**src/rtl/pipeline_pkg.sv**
```systemverilog
// Shared types and constants for the execute-stage divider.
package pipeline_pkg;

  typedef enum logic [1:0] {
    OP_DIV  = 2'b00,
    OP_DIVU = 2'b01,
    OP_REM  = 2'b10,
    OP_REMU = 2'b11
  } div_op_t;

  typedef enum logic [1:0] {
    IDLE = 2'b00,
    RUN  = 2'b01,
    DONE = 2'b10
  } div_state_t;

  localparam int unsigned DIV_ITERS = 32;

endpackage

```
**src/rtl/div_step.sv**
```systemverilog
// One restoring-division iteration: shift {rem,quo} left, trial-subtract divisor.
module div_step #(
  parameter int unsigned XLEN = 32
) (
  input  logic [XLEN-1:0] rem_i,
  input  logic [XLEN-1:0] quo_i,
  input  logic [XLEN-1:0] dvs_i,
  output logic [XLEN-1:0] rem_o,
  output logic [XLEN-1:0] quo_o
);

  logic [XLEN:0] rem_sh;
  logic          ge;

  // The shifted remainder can exceed XLEN bits when the divisor has its MSB set.
  assign rem_sh = {rem_i, quo_i[XLEN-1]};
  assign ge     = (rem_sh >= {1'b0, dvs_i});
  assign rem_o  = ge ? (rem_sh[XLEN-1:0] - dvs_i) : rem_sh[XLEN-1:0];
  assign quo_o  = {quo_i[XLEN-2:0], ge};

endmodule

```
**src/rtl/execute_divider.sv**
```systemverilog
// Iterative 32-bit RISC-V DIV/DIVU/REM/REMU unit for the execute stage.
// Optional DIV_FASTPATH_EN: finish divide-by-zero and signed overflow at the start edge.
module execute_divider
  import pipeline_pkg::*;
#(
  parameter int unsigned XLEN = 32
) (
  input  logic            iClk,
  input  logic            iRst,
  input  logic            iStartE,
  input  logic            iFlushE,
  input  logic [1:0]      iDivOpE,
  input  logic [XLEN-1:0] iSrcAE,
  input  logic [XLEN-1:0] iSrcBE,
  input  logic [4:0]      iRdE,
  output logic            oBusyE,
  output logic            oDoneE,
  output logic [XLEN-1:0] oResultE,
  output logic [4:0]      oRdE
);

  div_state_t      state_q;
  div_op_t         op_q;
  logic [4:0]      rd_q, rd_out_q, cnt_q;
  logic [XLEN-1:0] rem_q, quo_q, dvs_q, res_q;
  logic            qneg_q, rneg_q, dz_q, done_q;

  logic            is_signed_d, sa_d, sb_d, dz_d;
  logic [XLEN-1:0] abs_a_d, abs_b_d, rem_nx, quo_nx, res_d;

  assign is_signed_d = ~iDivOpE[0];
  assign sa_d        = is_signed_d & iSrcAE[XLEN-1];
  assign sb_d        = is_signed_d & iSrcBE[XLEN-1];
  assign abs_a_d     = sa_d ? -iSrcAE : iSrcAE;
  assign abs_b_d     = sb_d ? -iSrcBE : iSrcBE;
  assign dz_d        = (iSrcBE == '0);

`ifdef DIV_FASTPATH_EN
  logic            ovf_d, fast_hit_d;
  logic [XLEN-1:0] fast_res_d;

  assign ovf_d      = is_signed_d && (iSrcBE == '1) && (iSrcAE == {1'b1, {(XLEN-1){1'b0}}});
  assign fast_hit_d = dz_d | ovf_d;
  always_comb begin
    fast_res_d = '0;
    if (iDivOpE[1]) fast_res_d = dz_d ? iSrcAE : '0;
    else            fast_res_d = dz_d ? '1 : {1'b1, {(XLEN-1){1'b0}}};
  end
`endif

  div_step #(.XLEN(XLEN)) u_step (
    .rem_i (rem_q),
    .quo_i (quo_q),
    .dvs_i (dvs_q),
    .rem_o (rem_nx),
    .quo_o (quo_nx)
  );

  // A zero divisor yields an all-ones raw quotient; it must not be sign-corrected.
  always_comb begin
    res_d = '0;
    if (op_q[1]) res_d = rneg_q ? -rem_nx : rem_nx;
    else         res_d = dz_q ? '1 : (qneg_q ? -quo_nx : quo_nx);
  end

  assign oBusyE   = (state_q == RUN) || ((state_q == IDLE) && iStartE && !iFlushE);
  assign oDoneE   = done_q;
  assign oResultE = res_q;
  assign oRdE     = rd_out_q;

  always_ff @(posedge iClk or posedge iRst) begin
    if (iRst) begin
      state_q  <= IDLE;
      op_q     <= OP_DIV;
      rd_q     <= '0;
      rd_out_q <= '0;
      cnt_q    <= '0;
      rem_q    <= '0;
      quo_q    <= '0;
      dvs_q    <= '0;
      res_q    <= '0;
      qneg_q   <= 1'b0;
      rneg_q   <= 1'b0;
      dz_q     <= 1'b0;
      done_q   <= 1'b0;
    end else if (iFlushE) begin
      state_q <= IDLE;
      done_q  <= 1'b0;
    end else begin
      case (state_q)
        IDLE: begin
          done_q <= 1'b0;
          if (iStartE) begin
            op_q   <= div_op_t'(iDivOpE);
            rd_q   <= iRdE;
            rem_q  <= '0;
            quo_q  <= abs_a_d;
            dvs_q  <= abs_b_d;
            qneg_q <= sa_d ^ sb_d;
            rneg_q <= sa_d;
            dz_q   <= dz_d;
            cnt_q  <= 5'(DIV_ITERS - 1);
`ifdef DIV_FASTPATH_EN
            if (fast_hit_d) begin
              state_q  <= DONE;
              done_q   <= 1'b1;
              res_q    <= fast_res_d;
              rd_out_q <= iRdE;
            end else begin
              state_q <= RUN;
            end
`else
            state_q <= RUN;
`endif
          end
        end
        RUN: begin
          rem_q <= rem_nx;
          quo_q <= quo_nx;
          cnt_q <= cnt_q - 5'd1;
          if (cnt_q == '0) begin
            state_q  <= DONE;
            done_q   <= 1'b1;
            res_q    <= res_d;
            rd_out_q <= rd_q;
          end
        end
        DONE: begin
          state_q <= IDLE;
          done_q  <= 1'b0;
        end
        default: begin
          state_q <= IDLE;
          done_q  <= 1'b0;
        end
      endcase
    end
  end

endmodule

```
**config.mk**
```make
export PLATFORM = ihp-sg13g2
export DESIGN_NAME = execute_divider
export DESIGN_NICKNAME = d
export VERILOG_FILES = /design/src/rtl/pipeline_pkg.sv /design/src/rtl/div_step.sv /design/src/rtl/execute_divider.sv
export SDC_FILE = /design/constraint.sdc
export NUM_CORES = 1
export LEC_CHECK = 0
export BUFFER_PORTS_ARGS = -buffer_cell sg13g2_buf_2
export CAP_MARGIN = 0
export CORE_ASPECT_RATIO = 0.7
export CORE_MARGIN = 22
export CORE_UTILIZATION = 55
export CTS_CLUSTER_SIZE = 8
export DETAILED_ROUTE_END_ITERATION = 6
export GPL_TIMING_DRIVEN = 1
export PLACE_DENSITY_LB_ADDON = 0.08
export SLEW_MARGIN = 25
export SYNTH_ARGS = -nofsm -noshare
export SYNTH_HDL_FRONTEND = slang
export SYNTH_SLANG_ARGS = --single-unit
```
**constraint.sdc**
```tcl
create_clock -name iClk -period 3.15 [get_ports iClk]
set_input_delay 0.63 -clock iClk [delete_from_list [all_inputs] [get_ports iClk]]
set_output_delay 0.63 -clock iClk [all_outputs]
set_load 0.03 [all_outputs]
```
# After elaboration in Yosys (flattened, before gate mapping)
# Index checks and enable logic that the tools add are counted.
classes:
  addsub: 6
  magnitude_cmp: 1
  n_eq_ne: 4
  n_mux: 20
  bitwise_logic: 5
  reduce_logical: 12
ops:
  columns: ["op", "count"]
  rows:
  - ["$mux W32", 9]
  - ["$neg A32 Y32", 4]
  - ["$pmux W32 S2", 2]
  - ["$ge A33 B32 Y1", 1]
  - ["$logic_not A32 Y1", 1]
  - ["$sub A32 B32 Y32", 1]
  - ["$pmux W5 S2", 1]
  - ["$reduce_and A3 Y1", 3]
  - ["$mux W2", 3]
  - ["$logic_not A5 Y1", 1]
  - ["$mux W5", 1]
  - ["$sub A5 B1 Y5 const B", 1]
  - ["$pmux W2 S2", 1]
  - ["$mux W1", 3]
  - ["$ne A3 B2 Y1 const B", 1]
  - ["$ne A3 B3 Y1 const B", 1]
  - ["$and A1 B1 Y1", 2]
  - ["$eq A2 B1 Y1 const B", 1]
  - ["$logic_and A1 B1 Y1", 2]
  - ["$logic_not A2 Y1", 1]
  - ["$ne A2 B2 Y1 const B", 1]
  - ["$not A1 Y1", 2]
  - ["$reduce_and A2 Y1", 1]
  - ["$reduce_bool A2 Y1", 1]
  - ["3 further kinds", 3]
word_totals:
  register_bits: 151
  in_bits: 75
  out_inout_bits: 39
  wordCells: 61

# Depth between registers and ports, before layout
# Gate-level depths: netlist of run 1.
depth:
  ltp_word: 5
  ltp_mapped: 24

# Cells and area by module
# Synthesis of run 1 repeated with hierarchy kept, for this count alone.
hier_totals:
  cells_unflattened: 1446
  hier_area_um2: 20566.6
modules_own_cells:
  columns: ["module", "instances", "cells_per_inst", "area_each_um2"]
  rows:
  - ["execute_divider", 1, 973, 15600.7]
  - ["div_step", 1, 473, 4965.9]

# Worst setup path after synthesis of run 1
# Ideal clock, no wire load.
synth_path:
  kind: "input to register"
  startpoint: "input port iSrcAE[1]"
  endpoint: "register quo_q[30]"
  arrival_ps: 2820
  t_required_ps: 3031
  setup_slack_ps: 211
  path_stages: 19
  n_path_buf: 5
  path_cell_list: "or4_1 buf_1 nor4_1 nand3b_1 buf_1 nor4_2 nand4_1 buf_1 or4_1 buf_1 or3_1 buf_1 nor4_2 nand2_1 nor3_1 nor2_1 xnor2_1 a22oi_1 a21o_1"
synth_via:
  elab_chain_cells: 4
synth_rtl:
  columns: ["item", "line", "text"]
  rows:
  - ["start, declared", "execute_divider.sv:13", "input logic [XLEN-1:0] iSrcAE,"]
  - ["$neg A32 Y32", "execute_divider.sv:34", "assign abs_a_d = sa_d ? -iSrcAE : iSrcAE;"]
  - ["$mux W32", "execute_divider.sv:34", null]
  - ["$mux W32", "execute_divider.sv:93", "if (iStartE) begin"]
  - ["$pmux W32 S2", "execute_divider.sv:90", "case (state_q)"]
  - ["end signal, assigned", "execute_divider.sv:97", "quo_q <= abs_a_d;"]
  - ["end signal, assigned", "execute_divider.sv:119", "quo_q <= quo_nx;"]
  - ["end, declared", "execute_divider.sv:25", "logic [XLEN-1:0] rem_q, quo_q, dvs_q, res_q;"]
# Every way passes these cells. The select of a mux whose other input is x is not followed.
# A chain may end at the register's enable or synchronous reset.

# Worst setup path in the final report of run 1
layout_path:
  startpoint: "register dvs_q[1]"
  endpoint: "register res_q[30] (netlist: oResultE[30])"
layout_via:
  elab_chain_cells: 5
layout_rtl:
  columns: ["item", "line", "text"]
  rows:
  - ["start, declared", "execute_divider.sv:25", null]
  - ["start signal, assigned", "execute_divider.sv:98", "dvs_q <= abs_b_d;"]
  - ["$sub A32 B32 Y32 or $ge A33 B32 Y1 (tied branches)", "div_step.sv:18, div_step.sv:17", null]
  - ["$mux W32 or $neg A32 Y32 (tied branches)", "div_step.sv:18, execute_divider.sv:63", null]
  - ["$neg A32 Y32 or $mux W32 (tied branches)", "execute_divider.sv:62, execute_divider.sv:63", null]
  - ["$mux W32, on equally long branches", "execute_divider.sv:62, execute_divider.sv:63", null]
  - ["$mux W32 *", "execute_divider.sv:62", "if (op_q[1]) res_d = rneg_q ? -rem_nx : rem_nx;"]
  - ["end signal, assigned", "execute_divider.sv:124", "res_q <= res_d;"]
  - ["end, declared", "execute_divider.sv:25", null]
# Mark *: on every way between the ends. The rest lies on a longest branch, timed or not.

==> impl_metrics.env, run 1 <==
export IMPL_r2r_slack_ns=0.15
export IMPL_postPlaceCellArea_sq_um=23300
export IMPL_worst_pin_slew_ns=0.548
export IMPL_synth_net_count=1801
export IMPL_numPlacedInstances=1804
export IMPL_area_delta_synth_final_pct=9.44
export IMPL_clk_pin_slew_ns=0.03
export IMPL_hp_class="flip-flop to flip-flop"
export IMPL_rsz0062_at_grt="yes"
export IMPL_critPathKind="flip-flop to flip-flop"
export IMPL_grt_max_degree=17
export IMPL_io_pins=114
export IMPL_synth_most_common_cell="nand2_1"
export IMPL_startpoint="dvs_q[1]"
export IMPL_grt_pass1_wl_um=80400
export IMPL_h_tree_depth=5
export IMPL_r2r_end="oResultE[30]"
export IMPL_synth_simple_area_share_pct=26.9
export IMPL_seqCellArea_sq_um=7350
export IMPL_rr_startpoint="dvs_q[1]"
export IMPL_drive_gt1_share_pct=10.7
export IMPL_synth_mux_area_share_pct=1.43
export IMPL_power_leakage_uw=1.10
export IMPL_vias=12374
export IMPL_initial_core_util_pct=56.6
export IMPL_crit_path_end_kind="flip-flop"
export IMPL_status="complete, but fails checks"
export IMPL_grt_overflow_total=0
export IMPL_ys_top_cells_by_area="dfrbpq_1, o21ai_1, xnor2_1"
export IMPL_maxSlewViolCount=0
export IMPL_wl_per_cell_um=28.0
export IMPL_cp_required_ns=3.40
export IMPL_via_per_inst=6.60
export IMPL_synth_avg_cell_area_sq_um=13.3
export IMPL_yosysTopAreaCell="dfrbpq_1"
export IMPL_synth_compound_area_share_pct=18.7
export IMPL_clockBufferDepth=3
export IMPL_power_density_nw_per_um2=269
export IMPL_num_rows=44
export IMPL_fin_crit_sh_pct=95.2
export IMPL_critPathLaunchType="flip-flop"
export IMPL_drtAntennaViolNets=0
export IMPL_ys_types=37
export IMPL_fmax_ghz=0.333
export IMPL_min_period_ns=3.00
export IMPL_drv_fanout=1
export IMPL_dr_pass1_iters=4
export IMPL_synth_comb_area_leader="simple AND/OR/NAND/NOR gates"
export IMPL_vdd_drop_max_mv=4.83
export IMPL_syn_area_sq_um=22900
export IMPL_antennaDiodeCount=0
export IMPL_crit_end="oResultE[30]"
export IMPL_core_area_sq_um=40500
export IMPL_fin_area_sq_um=25100
export IMPL_synth_seq_cells=150
export IMPL_ys_warn_count=1
export IMPL_stdcell_count=1876
export IMPL_violations="fanout limit"
export IMPL_crit_path_max_fanout=8
export IMPL_setup_viol=0
export IMPL_yosys_top_cells_count="nand2_1, o21ai_1, dfrbpq_1"
export IMPL_fillers=2200
export IMPL_die_h_um=215
export IMPL_cts_sinks=150
export IMPL_cts_tree="built"
export IMPL_r2r_cells=16
export IMPL_yosysSeqAreaShare_pct=32.1
export IMPL_finalHoldViolCount=0
export IMPL_cts_buffers=49
export IMPL_synthFlopType="dfrbpq_1"
export IMPL_skew_ns=0.0172
export IMPL_place_congestion=0.528
export IMPL_slew_headroom_pct=78.1
export IMPL_drt_iter0_markers=585
export IMPL_ctsHoldBuffers=0
export IMPL_clk_latency_ns=0.39
export IMPL_wl_um=52600
export IMPL_grt_pass1_vias=12411
export IMPL_cap_violations=0
export IMPL_portBuffers=113
export IMPL_dp_hpwl_um=42300
export IMPL_crit_arrival_ns=3.25
export IMPL_synth_xor_area_share_pct=10.5
export IMPL_die_w_um=288
export IMPL_nNetsFinal=1943
export IMPL_antenna_found_initial=0
export IMPL_yosys_area_top_type_share_pct=32.1
export IMPL_root_buffer="buf_8"
export IMPL_multiInputGateArea_sq_um=13200
export IMPL_drc=0
export IMPL_n_tap_cell=0
export IMPL_syn_inst=1726
export IMPL_grt_usage_pct=11.0
export IMPL_dieArea_sq_um=61800
==> final cells by class <==
type / instances / share of cell area (%)
inverter: 78 / 1.72
clock inverter: 10 / 0.217
multi-input combinational: 1276 / 52.6
sequential: 150 / 29.3
clock buffer: 49 / 6.00
timing repair buffer: 313 / 10.2
==> what timing repair did <==
action	in CTS	in global routing
resized for setup	0	4
setup buffers	0	13
endpoints found under the setup margin	0	18
==> flip-flops by register name, summed over array words and instances, names as in the netlist <==
name	cells
cnt_q	5
dvs_q	32
dz_q	1
oDoneE	1
oRdE	5
oResultE	32
op_q	1
qneg_q	1
quo_q	32
rd_q	5
rem_q	32
rneg_q	1
state_q	2
==> worst min-delay path by stage <==
stage | cells after the start | start | to | slack (ns)
after CTS | 1 | cnt_q[4] | cnt_q[4] | 0.29
after global placement | 1 | cnt_q[4] | cnt_q[4] | 0.27
final | 1 | cnt_q[3] | cnt_q[3] | 0.29
after detailed placement | 1 | cnt_q[3] | cnt_q[3] | 0.28
after floorplan | 1 | cnt_q[3] | cnt_q[3] | 0.26
after global routing | 1 | cnt_q[3] | cnt_q[3] | 0.30
==> cells by family (layout without fill, tap and decap cells) <==
kind of cell	count (synthesis)	in the layout
flops	150	150
xor+xnor	165	165
mux	18	18
compound gates	411	411
buf+inv	300	450
simple gates	682	682
==> per-stage QoR <==
step	TNS [ns]	hold WS (ns)	util, %	power [uW]	worst slack [ns]
6_report	0	0.287	61.9	6740	0.150
3_5_place_dp	0	0.279	57.7	4500	0.0396
4_1_cts	0	0.286	61.5	6710	0.102
3_3_place_gp	0	0.273	57.7	4480	0.143
5_1_grt	-0.00881	0.300	61.9	7020	-0.00807
2_1_floorplan	0	0.260	-	4240	0.211
==> power breakdown <==
part | internal, uW | switching, uW
clock | 1520 | 700
combinational | 595 | 864
sequential | 2880 | 188
==> critical path, stage by stage (launching register included) <==
cell and delay, ns:
dfrbpq_1 0.23, buf_1 0.18, inv_1 0.08, nand4_1 0.10, and4_1 0.17, buf_1 0.15
nor3_2 0.23, o21ai_1 0.14, o21ai_1 0.13, nand3_1 0.12, xor2_1 0.13, nand3b_1 0.17
or4_1 0.33, or4_1 0.26, or2_1 0.18, mux2_1 0.15, nor4_1 0.11
==> placed cells by master (no fill, tap or decap), types with 4 or more instances in the layout <==
cell type  synthesis  routed
a221oi_1          48      48
buf_8              7      34
a22oi_1           50      50
nand3_1           44      44
and3_1            13      13
nor3_1            57      56
a21oi_1           70      70
and2_1            21      21
or2_1             11      11
a21o_1            52      52
nor2b_2            3       4
nand2b_1          48      48
and4_1            11      11
or4_1             18      18
mux2_1            18      18
nand4_1           32      32
nand2b_2           4       4
nor2_1           118     118
dfrbpq_1         150     150
buf_16             0      16
nor4_1            23      22
o21ai_1          189     189
nand2_1          194     194
nor2b_1           43      42
buf_2             44     122
xnor2_1          102     102
buf_1            149     185
nand3b_1          17      17
nor3_2             3       4
nor4_2             4       5
inv_1             76      85
buf_4             22       5
xor2_1            63      63
or3_1             17      17
==> layer usage <==
layer   track usage [%]  vias to the layer above  wire length, um
Metal1                -                     6287                -
Metal5                0                        -               37
Metal2             24.8                     5748            25000
Metal3             19.8                      333            25700
Metal4           0.0355                        6             1810
Note: power is estimated with default switching activity, not from simulation.
==> run 2: changes to the inputs <==
--- a/config.mk
+++ b/config.mk
@@ -14,6 +14,7 @@
 export DETAILED_ROUTE_END_ITERATION = 6
 export GPL_TIMING_DRIVEN = 1
 export PLACE_DENSITY_LB_ADDON = 0.08
+export RECOVER_POWER = 25
 export SLEW_MARGIN = 25
 export SYNTH_ARGS = -nofsm -noshare
 export SYNTH_HDL_FRONTEND = slang
==> impl_metrics.env, run 2 (same netlist as run 1, synthesis figures left out) <==
export IMPL_via_per_inst=6.60
export IMPL_p_int_uw=4990
export IMPL_maxSlewViolCount=0
export IMPL_violations="fanout limit"
export IMPL_final_util_pct=61.9
export IMPL_crit_path_end_kind="flip-flop"
export IMPL_fin_area_sq_um=25100
export IMPL_critPathMaxStageDelay_ns=0.33
export IMPL_initial_core_util_pct=56.6
export IMPL_multiInputGateArea_sq_um=13200
export IMPL_grt_pass1_vias=12411
export IMPL_root_buffer="buf_8"
export IMPL_vias=12374
export IMPL_power_density_nw_per_um2=269
export IMPL_hp_class="flip-flop to flip-flop"
export IMPL_wl_per_cell_um=28.0
export IMPL_grt_pass1_wl_um=80400
export IMPL_grt_max_degree=17
export IMPL_setup_viol=0
export IMPL_crit_slowest_cell="or4_1"
export IMPL_final_common_cell="nand2_1"
export IMPL_crit_arrival_ns=3.25
export IMPL_drtAntennaViolNets=0
export IMPL_path_cells="buf_1 > inv_1 > nand4_1 > and4_1 > buf_1 > nor3_2 > o21ai_1 > o21ai_1 > nand3_1 > xor2_1 > nand3b_1 > or4_1 > or4_1 > or2_1 > mux2_1 > nor4_1"
export IMPL_hp_start="cnt_q[3]"
export IMPL_ctsHoldBuffers=0
export IMPL_slew_headroom_pct=78.1
export IMPL_cts_buffers=49
export IMPL_drt_iter0_markers=585
export IMPL_drive_gt1_share_pct=10.6
export IMPL_fillers=2201
export IMPL_final_cell_mix="nand2_1, o21ai_1, buf_1"
export IMPL_die_w_um=288
export IMPL_cp_required_ns=3.40
export IMPL_startpoint="dvs_q[1]"
export IMPL_dieArea_sq_um=61800
export IMPL_cp_num_buf_inv=3
export IMPL_place_congestion=0.528
export IMPL_antenna_found_initial=0
export IMPL_dr_pass1_iters=4
export IMPL_finalHoldViolCount=0
export IMPL_skew_ns=0.0172
export IMPL_power_frac_seq_pct=45.5
export IMPL_drv_fanout=1
export IMPL_clk_pin_slew_ns=0.03
export IMPL_fmax_ghz=0.333
export IMPL_area_delta_synth_final_pct=9.44
export IMPL_pwr_share_comb_pct=21.6
export IMPL_crit_path_max_fanout=8
export IMPL_core_area_sq_um=40500
export IMPL_grt_usage_pct=11.0
export IMPL_cts_tree="built"
export IMPL_critPathKind="flip-flop to flip-flop"
export IMPL_drc=0
export IMPL_p_sw_share_pct=26.0
export IMPL_critPathLaunchType="flip-flop"
export IMPL_min_period_ns=3.00
export IMPL_dp_hpwl_um=42300
export IMPL_rsz0062_at_grt="yes"
export IMPL_clk_latency_ns=0.39
export IMPL_p_total_uw=6740
export IMPL_power_leakage_uw=1.10
export IMPL_vdd_drop_max_mv=4.83
export IMPL_worst_pin_slew_ns=0.548
export IMPL_seqCellArea_sq_um=7350
export IMPL_io_pins=114
export IMPL_antennaDiodeCount=0
export IMPL_fin_crit_sh_pct=95.3
export IMPL_status="complete, but fails checks"
export IMPL_power_switching_uw=1750
export IMPL_cts_sinks=150
export IMPL_n_tap_cell=0
export IMPL_num_rows=44
export IMPL_crit_family="simple AND/OR/NAND/NOR gates"
export IMPL_finalSetupTns_ns=0
export IMPL_postPlaceCellArea_sq_um=23300
export IMPL_p_clk_share_pct=32.9
export IMPL_cap_violations=0
export IMPL_portBuffers=113
export IMPL_rr_startpoint="dvs_q[1]"
export IMPL_h_tree_depth=5
export IMPL_grt_overflow_total=0
export IMPL_die_h_um=215
export IMPL_clockBufferDepth=3
export IMPL_wl_um=52600
export IMPL_nNetsFinal=1943
run 2: cell types whose count changed in the layout (fill, tap and decap cells not counted):
cell | before | now
inv_2 | 3 | 2
inv_1 | 85 | 86
run 2: worst reg2reg max path, stage delays in order, from the launching register on:
cell      delay (ns)
dfrbpq_1        0.23
buf_1           0.18
inv_1           0.08
nand4_1         0.10
and4_1          0.17
buf_1           0.15
nor3_2          0.23
o21ai_1         0.14
o21ai_1         0.13
nand3_1         0.12
xor2_1          0.13
nand3b_1        0.17
or4_1           0.34
or4_1           0.27
or2_1           0.18
mux2_1          0.15
nor4_1          0.11
run 2: path summary, 6_finish.rpt:
path	end	slack [ns]	cells past startpoint
worst max-delay path	oResultE[30]	0.15	16
worst min-delay path	cnt_q[3]	0.29	1
worst max register to register	oResultE[30]	0.15	16
worst min register to register	cnt_q[3]	0.29	1
max in group asynchronous	dvs_q[19]	1.62	5
min in group asynchronous	quo_q[8]	0.87	3
run 2: per-stage QoR:
stage / worst slack (ns) / hold WS, ns / std cells
2_1_floorplan: 0.211 / 0.260 / 1726
3_3_place_gp: 0.143 / 0.273 / 1804
3_5_place_dp: 0.0396 / 0.279 / 1804
4_1_cts: 0.102 / 0.286 / 1863
5_1_grt: -0.00807 / 0.300 / 1876
6_report: 0.148 / 0.287 / 1876
run 2: layout make-up:
type                    count  area share, %
clock inverters            10          0.217
clock buffers              49           6.00
multi-input cells        1276           52.6
inverters                  78           1.71
flip-flops and latches    150           29.3
repair buffers            313           10.2
run 2: power groups by stage:
stage               Combinational (uW)  Sequential, uW  Clock [uW]
global placement                  1400            3080           0
global route                      1610            3090        2320
floorplan                         1280            2960           0
finish                            1460            3070        2220
detailed placement                1410            3090           0
CTS                               1420            3070        2220
run 2: repair_timing:
item,4_1_cts,5_1_grt
resized for setup,0,4
endpoints found under the setup margin,0,18
setup buffers,0,13
run 2: layer usage:
metal,wire length (um),part of all wire [%],global-route usage [%],vias up
Metal1,-,-,-,6287
Metal2,25000,48,24.8,5751
Metal3,25700,49,19.8,330
Metal5,37,0.070,0,-
Metal4,1800,3.4,0.0355,6
==> run 3: changes to the inputs <==
--- a/config.mk
+++ b/config.mk
@@ -12,8 +12,8 @@
 export CORE_UTILIZATION = 55
 export CTS_CLUSTER_SIZE = 8
 export DETAILED_ROUTE_END_ITERATION = 6
-export GPL_TIMING_DRIVEN = 1
-export PLACE_DENSITY_LB_ADDON = 0.08
+export GPL_TIMING_DRIVEN = 0
+export PLACE_DENSITY_LB_ADDON = 0.2
 export RECOVER_POWER = 25
 export SLEW_MARGIN = 25
 export SYNTH_ARGS = -nofsm -noshare
==> impl_metrics.env, run 3 (same netlist as run 1, synthesis figures left out) <==
export IMPL_numPlacedInstances=1938
export IMPL_num_rows=44
export IMPL_io_pins=114
export IMPL_antennaDiodeCount=0
export IMPL_dr_pass1_iters=5
export IMPL_wl_per_cell_um=30.4
export IMPL_grt_pass1_wl_um=95500
export IMPL_r2r_cells=27
export IMPL_crit_path_max_fanout=8
export IMPL_dieArea_sq_um=61800
export IMPL_cts_sinks=150
export IMPL_min_period_ns=3.48
export IMPL_place_congestion=0.550
export IMPL_via_per_inst=6.54
export IMPL_hp_start="oResultE[25]"
export IMPL_stdcell_count=2122
export IMPL_worst_pin_slew_ns=0.344
export IMPL_antenna_found_initial=0
export IMPL_violations="fanout limit, setup timing"
export IMPL_crit_arrival_ns=3.71
export IMPL_grt_max_degree=17
export IMPL_status="complete, but fails checks"
export IMPL_h_tree_depth=5
export IMPL_crit_path_end_kind="flip-flop"
export IMPL_clk_pin_slew_ns=0.03
export IMPL_final_cell_mix="buf_1, o21ai_1, nand2_1"
export IMPL_grt_usage_pct=13.4
export IMPL_power_density_nw_per_um2=261
export IMPL_n_tap_cell=0
export IMPL_drt_iter0_markers=1105
export IMPL_area_delta_synth_final_pct=21.1
export IMPL_fin_hold_ws_ns=0.285
export IMPL_grt_overflow_total=0
export IMPL_dp_hpwl_um=49200
export IMPL_cts_buffers=49
export IMPL_slew_headroom_pct=86.3
export IMPL_finalHoldViolCount=0
export IMPL_cp_required_ns=3.37
export IMPL_root_buffer="buf_8"
export IMPL_fmax_ghz=0.287
export IMPL_hp_class="flip-flop to flip-flop"
export IMPL_power_leakage_uw=0.988
export IMPL_startpoint="rem_q[1]"
export IMPL_wl_um=64600
export IMPL_maxSlewViolCount=0
export IMPL_grt_pass1_vias=13569
export IMPL_drtAntennaViolNets=0
export IMPL_die_w_um=288
export IMPL_pre_cts_ws_ns=-1.23
export IMPL_skew_ns=0.00834
export IMPL_core_area_sq_um=40500
export IMPL_critPathLaunchType="flip-flop"
export IMPL_drv_fanout=1
export IMPL_drc=0
export IMPL_initial_core_util_pct=56.6
export IMPL_vdd_drop_max_mv=5.87
export IMPL_critPathKind="flip-flop to flip-flop"
export IMPL_drive_gt1_share_pct=15.2
export IMPL_clockBufferDepth=3
export IMPL_die_h_um=215
export IMPL_cap_violations=0
export IMPL_setup_viol=20
export IMPL_rr_startpoint="rem_q[1]"
export IMPL_portBuffers=102
export IMPL_cts_tree="built"
export IMPL_worst_slack_ns=-0.335
export IMPL_holdPathStages=2
export IMPL_clk_latency_ns=0.38
export IMPL_nNetsFinal=2189
export IMPL_rsz0062_at_grt="yes"
export IMPL_final_common_cell="buf_1"
export IMPL_vias=13880
export IMPL_fin_crit_sh_pct=111
==> run 3: cell types whose count changed in the layout (fill, tap and decap cells not counted), moves of 5 or more <==
cell,change
nor4_1,-8
nor2_1,-7
buf_2,+41
nor2_2,+7
buf_1,+158
buf_8,+26
nand2_2,+5
buf_4,+20
nor4_2,+8
nand2_1,-5
==> run 3: worst max-delay path, cell delays in order (launching register included) <==
cell,delay (ns)
dfrbpq_1,0.17
buf_4,0.08
buf_8,0.08
nand2b_2,0.14
buf_1,0.09
buf_1,0.06
buf_1,0.06
buf_1,0.07
buf_1,0.07
buf_1,0.06
buf_1,0.07
buf_1,0.07
buf_1,0.07
buf_1,0.08
a21oi_1,0.10
xnor2_1,0.24
nor2_2,0.11
mux2_1,0.16
and4_2,0.24
nand3_1,0.10
buf_4,0.12
or4_1,0.22
buf_8,0.09
or4_1,0.29
buf_2,0.11
nor2_2,0.07
nand4_1,0.13
a221oi_1,0.19
==> run 3: timing repair <==
action,in CTS,in global routing
setup buffers,100,41
setup endpoints to repair,57,35
pin swaps,40,58
gates resized for setup,72,56
hold buffers,0,0
==> run 3: area by class of cell <==
cell class / instances / area, sq um
repair buffers: 345 / 3050
inverters: 78 / 434
fillers: 1965 / 12700
plain buffers: 214 / 1970
clock buffers: 49 / 1500
flip-flops and latches: 150 / 7350
multi-input cells: 1276 / 13400
clock inverters: 10 / 54.4
==> run 3: path summary, 6_finish.rpt <==
path / endpoint / slack (ns)
setup / recovery: oResultE[31] / -0.33
hold / removal: oResultE[25] / 0.28
setup reg to reg: oResultE[31] / -0.33
hold reg to reg: oResultE[25] / 0.28
max in group asynchronous: oResultE[1] / 1.66
min in group asynchronous: quo_q[28] / 0.86
==> run 3: power breakdown <==
group	internal (uW)	switching (uW)
clock network	1520	725
registers	2880	63.6
logic	857	1200
total	5250	1990
==> run 3: metal layers <==
layer   vias up  track usage (%)  routed length [um]
Metal3      704             24.3               31700
Metal1     6763                -                   -
Metal5        -            0.252                 497
Metal2     6389             29.2               28000
Metal4       24            0.519                4420
==> run 3: through the flow <==
step                      power (uW)  TNS [ns]  instance area [sq um]  utilization, %
after floorplan                 4240         0                  22900               -
after global placement          4600     -3.50                  23800            58.9
after detailed placement        4710    -36.97                  24600            60.8
after CTS                       7080    -0.156                  27200            67.3
after global routing            7480     -6.95                  27700            68.5
final                           7240     -3.65                  27700            68.5
